===== src/rtl/writeback_stage.sv =====
// MEM/WB pipeline register and write-back stage: selects the write-back value,
// drives the register-file write port once per instruction, and provides forwarding.
module writeback_stage #(
  parameter int W  = 16,
  parameter int RA = 3
) (
  input  logic              clk,
  input  logic              rst,
  input  logic [3*W+2:0]    data_in,
  input  logic [RA-1:0]     rdst_in,
  input  logic              valid_in,
  input  logic              stall,
  input  logic              flush,
  output logic              rf_we,
  output logic [RA-1:0]     rf_waddr,
  output logic [W-1:0]      rf_wdata,
  output logic              fwd_valid,
  output logic [RA-1:0]     fwd_addr,
  output logic [W-1:0]      fwd_data,
  output logic [15:0]       retired,
  output logic              sel_err
);

  logic [2:0]    wb_q, wb_d;
  logic [W-1:0]  imm_q, imm_d;
  logic [W-1:0]  alu_q, alu_d;
  logic [W-1:0]  mem_q, mem_d;
  logic [RA-1:0] rdst_q, rdst_d;
  logic          valid_q, valid_d;
  logic          fresh_q, fresh_d;
  logic [15:0]   retired_q, retired_d;
  logic          sel_err_q, sel_err_d;

  logic          sel_legal;
  logic          retire;
  logic [W-1:0]  wbv;

  assign sel_legal = (wb_q[1:0] != 2'b11);
  // fresh_q marks the first cycle an instruction occupies the register, so a stall never rewrites.
  assign retire    = valid_q & fresh_q;

  always_comb begin
    wbv = '0;
    unique case (wb_q[1:0])
      2'b00:   wbv = alu_q;
      2'b01:   wbv = mem_q;
      2'b10:   wbv = imm_q;
      default: wbv = '0;
    endcase
  end

  always_comb begin
    wb_d      = wb_q;
    imm_d     = imm_q;
    alu_d     = alu_q;
    mem_d     = mem_q;
    rdst_d    = rdst_q;
    valid_d   = valid_q;
    fresh_d   = 1'b0;
    retired_d = retired_q + {15'd0, retire};
    sel_err_d = sel_err_q | (retire & wb_q[2] & ~sel_legal);
    if (flush) begin
      valid_d = 1'b0;
    end else if (!stall) begin
      wb_d    = data_in[3*W+2:3*W];
      imm_d   = data_in[3*W-1:2*W];
      alu_d   = data_in[2*W-1:W];
      mem_d   = data_in[W-1:0];
      rdst_d  = rdst_in;
      valid_d = valid_in;
      fresh_d = valid_in;
    end
  end

  always_ff @(posedge clk or negedge rst) begin
    if (!rst) begin
      wb_q      <= '0;
      imm_q     <= '0;
      alu_q     <= '0;
      mem_q     <= '0;
      rdst_q    <= '0;
      valid_q   <= 1'b0;
      fresh_q   <= 1'b0;
      retired_q <= '0;
      sel_err_q <= 1'b0;
    end else begin
      wb_q      <= wb_d;
      imm_q     <= imm_d;
      alu_q     <= alu_d;
      mem_q     <= mem_d;
      rdst_q    <= rdst_d;
      valid_q   <= valid_d;
      fresh_q   <= fresh_d;
      retired_q <= retired_d;
      sel_err_q <= sel_err_d;
    end
  end

  assign rf_we     = retire & wb_q[2] & sel_legal;
  assign rf_waddr  = rdst_q;
  assign rf_wdata  = wbv;
  assign fwd_valid = valid_q & wb_q[2] & sel_legal;
  assign fwd_addr  = rdst_q;
  assign fwd_data  = wbv;
  assign retired   = retired_q;
  assign sel_err   = sel_err_q;

endmodule


===== config.mk =====
export PLATFORM = ihp-sg13g2
export DESIGN_NAME = writeback_stage
export DESIGN_NICKNAME = d
export VERILOG_FILES = /design/src/rtl/writeback_stage.sv
export SDC_FILE = /design/constraint.sdc
export NUM_CORES = 1
export LEC_CHECK = 0
export ABC_AREA = 1
export BUFFER_PORTS_ARGS = -buffer_cell sg13g2_buf_4
export CAP_MARGIN = 40
export CELL_PAD_IN_SITES_DETAIL_PLACEMENT = 0
export CELL_PAD_IN_SITES_GLOBAL_PLACEMENT = 1
export CORE_MARGIN = 20
export CORE_UTILIZATION = 44
export DETAILED_ROUTE_END_ITERATION = 8
export PLACE_DENSITY_LB_ADDON = 0.1
export SKIP_LAST_GASP = 1
export SLEW_MARGIN = 20
export SYNTH_ARGS = -nofsm -noshare
export SYNTH_HDL_FRONTEND = slang
export SYNTH_SLANG_ARGS = --single-unit

===== constraint.sdc =====
create_clock -name clk -period 4.1 [get_ports clk]
set_input_delay 0.82 -clock clk [delete_from_list [all_inputs] [get_ports clk]]
set_output_delay 0.82 -clock clk [all_outputs]
set_load 0.02 [all_outputs]

==> impl_metrics.toml, run 1 <==
[hold_path]
hp-start = "sel_err"
hold_depth = 1
min_to = "sel_err"
hold_path_class = "reg -> reg"

[global_routing]
antenna_found_initial = 0
grtUsageTotal = 0.0671
grt_pass1_vias = 2535
grt_overflow_total = 0
grt_max_degree = 17
grt_pass1_wl_um = 17500

[synth]
ys_types = 17
synth_top_cells_by_count = "dfrbpq_1 (73), nand2_1 (55), mux2_1 (53)"
syn_inst = 276
yosysWarnings = 1
synth_area_per_cell_um2 = 21.0
synth.top_cell.area_share = 0.617
synth_seq_cells = 73
ys.flop_type = "dfrbpq_1"
synth_nets = 335
ys_seq_area_frac = 0.617
netlist_area_um2 = 5800
synth.area.top_cells = "dfrbpq_1 (62%), mux2_1 (17%), nand2_1 (6.9%)"
synth_area_leader_cell = "dfrbpq_1"
post-synth-top-count-cell = "dfrbpq_1"

[sta]
finalCritPeriodShare = 0.559
fin_setup_tns_ns = 0
hold_violations = 0
relSlewSlack = 0.892
timing.fmax_mhz = 437
period_minus_slack_ns = 2.29
rsz0062_at_grt = "false"
whs_ns = 0.290
drv_fanout = 1
setup_violations = 0
slew_violations = 0
finalClockSkew_ns = 0.00186
worstMarginPinSlew_ns = 0.271

[cts]
cts.clk_slew.worst_paths_ns = 0.03
htreeDepth = 4
cts_tree = "built"
cts_buffers = 17
clockBufferDepth = 2
cts_resized = 0
postCtsSetupBuffers = 0
worstSkewPairLatency_ns = 0.33
ctsHoldBuffers = 0
cts_sinks = 73
cts_root_buf = "buf_4"

[worst_setup_path]
reg2regPathDepth = 8
cpMaxStageDelayCell = "nor2b_1"
r2r-end = "retired[14]"
critPathMaxFanout = 8
max_stage_delay_ns = 0.24
path_class = "reg -> out"
worst-r2r-setup-slack_ns = 2.31
rr_startpoint = "retired[0]"
critical_path.endpoint_type = "output pin"
cp.arrival_ns = 1.47
crit_required_ns = 3.28
start_kind = "register"
path_common_cell = "buf_1"
cp_cell_sequence = "nor2b_1, buf_1, buf_1, nand2_1, nand3_1, buf_4"

[finish]
n_fill_cell = 603
multi_input_area_um2 = 1970
nets = 465
area_delta_synth_final_pct = 35.7
final_util = 0.628
regArea_um2 = 3580
diodes = 0
fin_cells = 411
drive_above_1_share = 0.328

[placement]
dpl.cell_count = 387
gp_congestion = 0.551
hpwl_um = 9290
io_buffers = 115

[pwr]
p_per_area_nw_per_um2 = 243
ir_drop_v = 0.00574
p_leak_nw = 359

[run_status]
status = "finished, violations left"
violations = "max-fanout violations"

[route]
finalWirelength_um = 11400
ant_nets = 0
drt_first_pass_iters = 4
vias = 2201
drc = 0
via_per_inst = 5.36
dr.first_iter.drc_count = 69
wire_per_inst_um = 27.6

[floorplanning]
start_util = 0.463
nWellTaps = 0
die_height_um = 155
dieArea_um2 = 24000
ios = 116
core-area_um2 = 12500
die_x_um = 155
num_rows = 29

[job]
maxCapViolations = 0
==> layout make-up <==
| type | count | area share |
|---|---|---|
| sequential | 73 | 0.454 |
| multi-input combinational | 165 | 0.250 |
| timing repair buffer | 139 | 0.234 |
| clock buffer | 17 | 0.0498 |
| inverter | 10 | 0.00692 |
| clock inverter | 7 | 0.00484 |
==> critical path, delay by kind of cell, from the launching register on <==
kind	cells	cell delay (ns)
buffers and inverters	3	0.50
DFF	1	0.21
and+or+nand+nor	3	0.42
==> flip-flops by register name (all words and copies together) (netlist names) <==
name	flops
alu_q	16
fresh_q	1
fwd_addr	3
imm_q	16
mem_q	16
retired	16
sel_err	1
valid_q	1
wb_q	3
==> metrics by stage <==
| step | area, um^2 | setup slack, ns | total power [mW] |
|---|---|---|---|
| after floorplan | 5800 | 2.38 | 1.27 |
| after CTS | 7870 | 1.75 | 1.93 |
| after global placement | 7440 | 1.97 | 1.44 |
| after global routing | 7870 | 1.67 | 1.98 |
| final | 7870 | 1.81 | 1.92 |
| after detailed placement | 7440 | 1.90 | 1.45 |
==> where the power goes <==
| part | switching (mW) | internal (mW) |
|---|---|---|
| registers | 0.0323 | 1.06 |
| logic | 0.155 | 0.180 |
| clock network | 0.187 | 0.299 |
==> routing by layer <==
| metal | vias up | routed length [um] | track usage |
|---|---|---|---|
| Metal5 | - | 0 | 0 |
| Metal4 | 0 | 13 | 0 |
| Metal3 | 6 | 5390 | 0.114 |
| Metal2 | 973 | 5960 | 0.159 |
| Metal1 | 1222 | - | - |
==> how the worst max path moves through the flow <==
stage / slack [ns] / start / endpoint
after floorplan: 2.38 / wb_q[1] / rf_wdata[10]
after global placement: 1.97 / flush / mem_q[11]
after detailed placement: 1.90 / flush / imm_q[10]
after CTS: 1.75 / wb_q[1] / fwd_data[12]
after global routing: 1.67 / wb_q[1] / fwd_data[12]
final: 1.81 / wb_q[1] / fwd_data[12]
==> layout by cell type, fill, tap and decap left out, drive strengths merged, types with 5 or more instances in the layout <==
cell type,count
buf,156
nand2,55
mux2,53
nand3,18
xnor2,6
inv,17
dfrbpq,73
nor2b,8
xor2,5
==> kinds of logic (layout without fill, tap and decap cells) <==
logic type,after synthesis,in the layout,synth area share
flops,73,73,0.617
simple gates,94,94,0.133
buf+inv,38,173,0.0444
xor+xnor,11,11,0.0275
mux,53,53,0.166
compound gates,7,7,0.0122
(Power assumes the default switching activity.)
==> inputs of run 2 (changes only) <==
--- a/config.mk
+++ b/config.mk
@@ -5,13 +5,13 @@
 export SDC_FILE = /design/constraint.sdc
 export NUM_CORES = 1
 export LEC_CHECK = 0
-export ABC_AREA = 1
+export ABC_AREA = 0
 export BUFFER_PORTS_ARGS = -buffer_cell sg13g2_buf_4
 export CAP_MARGIN = 40
 export CELL_PAD_IN_SITES_DETAIL_PLACEMENT = 0
 export CELL_PAD_IN_SITES_GLOBAL_PLACEMENT = 1
 export CORE_MARGIN = 20
-export CORE_UTILIZATION = 44
+export CORE_UTILIZATION = 41
 export DETAILED_ROUTE_END_ITERATION = 8
 export PLACE_DENSITY_LB_ADDON = 0.1
 export SKIP_LAST_GASP = 1
==> constraint.sdc (replaced) <==
create_clock -name clk -period 2.15 [get_ports clk]
set_input_delay 0.43 -clock clk [delete_from_list [all_inputs] [get_ports clk]]
set_output_delay 0.43 -clock clk [all_outputs]
set_load 0.02 [all_outputs]
==> impl_metrics.toml, run 2 <==
[worst_setup_path]
cp_top_family = "simple AND/OR/NAND/NOR gates"
path_buf_inv = 2
cpMaxStageDelayCell = "nor2b_1"
cp.arrival_ns = 1.47
crit_required_ns = 1.72
start_kind = "register"
path_class = "reg -> out"
critPathMaxFanout = 8
critical_path.endpoint_type = "output pin"
max_stage_delay_ns = 0.35
worst-r2r-setup-slack_ns = 0.87
cp_cell_sequence = "nor2b_1, buf_2, nand2_1, o21ai_1, buf_4"

[global_routing]
grtUsagemetal4 = 0
grt_pass1_vias = 2572
grt_max_degree = 17
grt.metal3_usage = 0.103
grtUsageTotal = 0.0628
busiest_layer = "Metal2"
grt_overflow_total = 0
antenna_found_initial = 0
grt_pass1_wl_um = 17700
use_metal2 = 0.154

[cts]
clockBufferDepth = 2
cts_resized = 0
cts_root_buf = "buf_4"
postCtsSetupBuffers = 0
cts.clk_slew.worst_paths_ns = 0.03
cts_buffers = 17
htreeDepth = 4
ctsHoldBuffers = 0
cts_sinks = 73
cts_tree = "built"
worstSkewPairLatency_ns = 0.33

[sta]
setup_violations = 0
finalClockSkew_ns = 0.00285
slew_violations = 0
timing.fmax_mhz = 526
drv_fanout = 1
rsz0062_at_grt = "false"
worstMarginPinSlew_ns = 0.351
fin_setup_tns_ns = 0
relSlewSlack = 0.860
finalCritPeriodShare = 0.885
setup_slack_ns = 0.248
hold_violations = 0
period_minus_slack_ns = 1.90

[finish]
layout_commonest_cell = "buf_4"
diodes = 0
mostFrequentLayoutCells = "buf_4 (117), dfrbpq_1 (73), mux2_1 (54), nand2_1 (25), buf_1 (23)"
drive_above_1_share = 0.337
n_fill_cell = 734
fin_area_um2 = 7990
nets = 463
area_delta_synth_final_pct = 35.1

[placement]
place_ws_ns = 0.570
hpwl_um = 9250
io_buffers = 115
gp_congestion = 0.559
place_area_um2 = 7560

[floorplanning]
ios = 116
die_x_um = 160
num_rows = 31
start_util = 0.422
core-area_um2 = 14000
dieArea_um2 = 25600
die_height_um = 160
nWellTaps = 0

[synth]
netlist_area_um2 = 5910
post-synth-top-count-cell = "dfrbpq_1"
synth_area_leader_cell = "dfrbpq_1"
ys.flop_type = "dfrbpq_1"
ys_seq_area_frac = 0.605
ys_types = 18
synth_top_cells_by_count = "dfrbpq_1 (73), mux2_1 (54), buf_1 (32)"
syn_inst = 275
yosysWarnings = 1
synth_nets = 334
synth.area.top_cells = "dfrbpq_1 (61%), mux2_1 (17%), buf_1 (3.9%)"
synth.top_cell.area_share = 0.605
synth_seq_cells = 73
synth_area_per_cell_um2 = 21.5

[route]
finalWirelength_um = 11600
drt_first_pass_iters = 4
via_per_inst = 5.48
dr.first_iter.drc_count = 82
vias = 2243
ant_nets = 0
drc = 0
wire_per_inst_um = 28.3

[pwr]
comb_power_share = 0.176
p_leak_nw = 440
ir_drop_v = 0.00435
power_frac_seq = 0.570
p_clk_frac = 0.254
internal_power_mw = 2.95
sw_frac_of_total = 0.197
p_switching_mw = 0.725
p_per_area_nw_per_um2 = 460

[run_status]
violations = "max-fanout violations"
status = "finished, violations left"

[job]
maxCapViolations = 0

[hold_path]
hold_path_class = "in -> reg"
## run 2: routing by layer
layer / vias to the layer above / wire length (um)
Metal3: 10 / 5200
Metal5: - / 0
Metal1: 1250 / -
Metal2: 983 / 6340
Metal4: 0 / 36
## run 2: cell families after synthesis
logic type	after synthesis	share of synthesized area
buffers and inverters	34	0.0411
DFF	73	0.605
AOI/OAI and AO/OA	35	0.0537
muxes	54	0.166
xor gates and xnor gates	16	0.0393
and+or+nand+nor	63	0.0949
## run 2: metrics by stage
| stage | utilization | instances | hold WS (ns) | total power [mW] |
|---|---|---|---|---|
| detailed placement | 0.539 | 385 | 0.275 | 2.77 |
| finish | 0.570 | 409 | 0.222 | 3.68 |
| global route | 0.570 | 409 | 0.194 | 3.81 |
| CTS | 0.570 | 409 | 0.210 | 3.71 |
| global placement | 0.539 | 385 | 0.276 | 2.77 |
| floorplan | - | 275 | 0.296 | 2.44 |
## run 2: cell type report
cell class	count	area, um^2	share of cell area
Timing Repair Buffer	142	1880	0.235
Clock buffer	17	392	0.0491
Clock inverter	7	38.1	0.00477
Sequential cell	73	3580	0.448
Multi-Input combinational cell	168	2090	0.262
Inverter	2	10.9	0.00136
## run 2: worst paths after layout
kind | from | to | cells past startpoint
max | wb_q[0] | fwd_data[10] | 5
min | flush | valid_q | 2
max reg2reg | retired[0] | retired[15] | 4
min reg2reg | retired[15] | retired[15] | 1
max in group asynchronous | rst | mem_q[12] | 4
min in group asynchronous | rst | fwd_addr[1] | 1
## run 2: power groups by stage
stage                     clock, mW  combinational [mW]  sequential (mW)
after floorplan                   0               0.333             2.10
after global placement            0               0.655             2.11
after detailed placement          0               0.658             2.12
after CTS                     0.952               0.660             2.10
after global routing           1.01               0.697             2.11
final                         0.933               0.646             2.10
==> inputs of run 3 (changes only) <==
--- a/config.mk
+++ b/config.mk
@@ -13,7 +13,9 @@
 export CORE_MARGIN = 20
 export CORE_UTILIZATION = 41
 export DETAILED_ROUTE_END_ITERATION = 8
+export MAX_ROUTING_LAYER = Metal4
 export PLACE_DENSITY_LB_ADDON = 0.1
+export RECOVER_POWER = 100
 export SKIP_LAST_GASP = 1
 export SLEW_MARGIN = 20
 export SYNTH_ARGS = -nofsm -noshare
==> impl_metrics.toml, run 3 (same netlist as run 2, synthesis figures left out) <==
[run_status]
status = "finished, violations left"
violations = "max-fanout violations"

[sta]
hold_violations = 0
relSlewSlack = 0.844
fin_setup_tns_ns = 0
period_minus_slack_ns = 1.87
timing.fmax_mhz = 534
finalCritPeriodShare = 0.870
finalClockSkew_ns = 0.00233
drv_fanout = 1
slew_violations = 0
whs_ns = 0.248
worstMarginPinSlew_ns = 0.392
setup_violations = 0
rsz0062_at_grt = "false"

[worst_setup_path]
start_kind = "register"
max_stage_delay_ns = 0.34
crit_required_ns = 1.72
cp_num_cells = 5
cpMaxStageDelayCell = "nor2b_1"
critical_path.endpoint_type = "output pin"
cp_cell_sequence = "nor2b_1, buf_2, nand2_1, o21ai_1, buf_1"
cp.arrival_ns = 1.44
cp_top_family = "simple AND/OR/NAND/NOR gates"
path_buf_inv = 2
critPathMaxFanout = 8
path_class = "reg -> out"
reg2regPathDepth = 4

[finish]
drive_above_1_share = 0.183
fin_cells = 409
layout_commonest_cell = "buf_1"
fin_area_um2 = 7540
diodes = 0
area_delta_synth_final_pct = 27.6
nets = 463
mostFrequentLayoutCells = "buf_1 (83), dfrbpq_1 (73), buf_4 (58), mux2_1 (54), nand2_1 (25)"

[placement]
dpl.cell_count = 385
place_area_um2 = 7560
io_buffers = 115
hpwl_um = 9250
gp_congestion = 0.696

[floorplanning]
dieArea_um2 = 25600
core-area_um2 = 14000
nWellTaps = 0
die_height_um = 160
num_rows = 31
start_util = 0.422
die_x_um = 160
ios = 116

[global_routing]
grt_pass1_wl_um = 17700
grt_overflow_total = 0
grt.metal3_usage = 0.103
antenna_found_initial = 0
grt_max_degree = 17
grt_pass1_vias = 2579
grtUsagemetal4 = 0
grtUsageTotal = 0.0873
use_metal2 = 0.154
busiest_layer = "Metal2"

[cts]
worstSkewPairLatency_ns = 0.33
cts.clk_slew.worst_paths_ns = 0.03
postCtsSetupBuffers = 0
cts_resized = 0
clockBufferDepth = 2
cts_tree = "built"
cts_root_buf = "buf_4"
htreeDepth = 4
cts_buffers = 17
cts_sinks = 73
ctsHoldBuffers = 0

[route]
ant_nets = 0
drt_first_pass_iters = 3
wire_per_inst_um = 28.4
drc = 0
via_per_inst = 5.50
finalWirelength_um = 11600
dr.first_iter.drc_count = 64
vias = 2251

[hold_path]
hold_path_class = "in -> reg"
hold_depth = 2

[pwr]
ir_drop_v = 0.00418
p_per_area_nw_per_um2 = 471
power_mw = 3.55
p_leak_nw = 453

[job]
maxCapViolations = 0
## run 3: cell count changes in the layout (fill, tap and decap cells not counted)
| cell | before | now |
|---|---|---|
| buf_1 | 23 | 83 |
| buf_4 | 117 | 58 |
| buf_2 | 3 | 1 |
| nor4_1 | 0 | 2 |
| nor4_2 | 2 | 0 |
| dlygate4sd2_1 | 0 | 1 |
## run 3: worst register-to-register path, delay by kind of cell, from the launching register on
family | cells | stage delay, ns
and+or+nand+nor | 3 | 0.92
DFF | 1 | 0.23
xor gates and xnor gates | 1 | 0.12
## run 3: stage by stage
stage,utilization,setup WS [ns]
2_1_floorplan,-,0.720
3_3_place_gp,0.539,0.600
3_5_place_dp,0.539,0.570
4_1_cts,0.570,0.218
5_1_grt,0.538,0.121
6_report,0.538,0.279
## run 3: area by class of cell
| cell class | count | area [um^2] |
|---|---|---|
| Fill cell | 773 | 6470 |
| Sequential cell | 73 | 3580 |
| Clock inverter | 7 | 38.1 |
| Timing Repair Buffer | 142 | 1450 |
| Clock buffer | 17 | 392 |
| Multi-Input combinational cell | 168 | 2070 |
| Inverter | 2 | 10.9 |
## run 3: metal layers
metal   share of wire  wire length [um]  vias to the layer above
Metal1              -                 -                     1250
Metal2           0.54              6290                      999
Metal3           0.46              5290                        2
Metal4         0.0013                15                        0
Metal5              0                 0                        -
## run 3: final timing paths
path	slack [ns]	end	start
setup / recovery	0.28	fwd_data[10]	wb_q[0]
hold / removal	0.25	fresh_q	valid_in
setup reg to reg	0.76	retired[15]	retired[0]
hold reg to reg	0.28	retired[15]	retired[15]
max in group asynchronous	1.04	mem_q[12]	rst
min in group asynchronous	0.44	fwd_addr[1]	rst
## run 3: where the power goes
group	total, mW	switching (mW)	internal (mW)
combinational	0.529	0.284	0.245
clock	0.930	0.360	0.570
sequential	2.09	0.0690	2.03
total	3.55	0.714	2.84
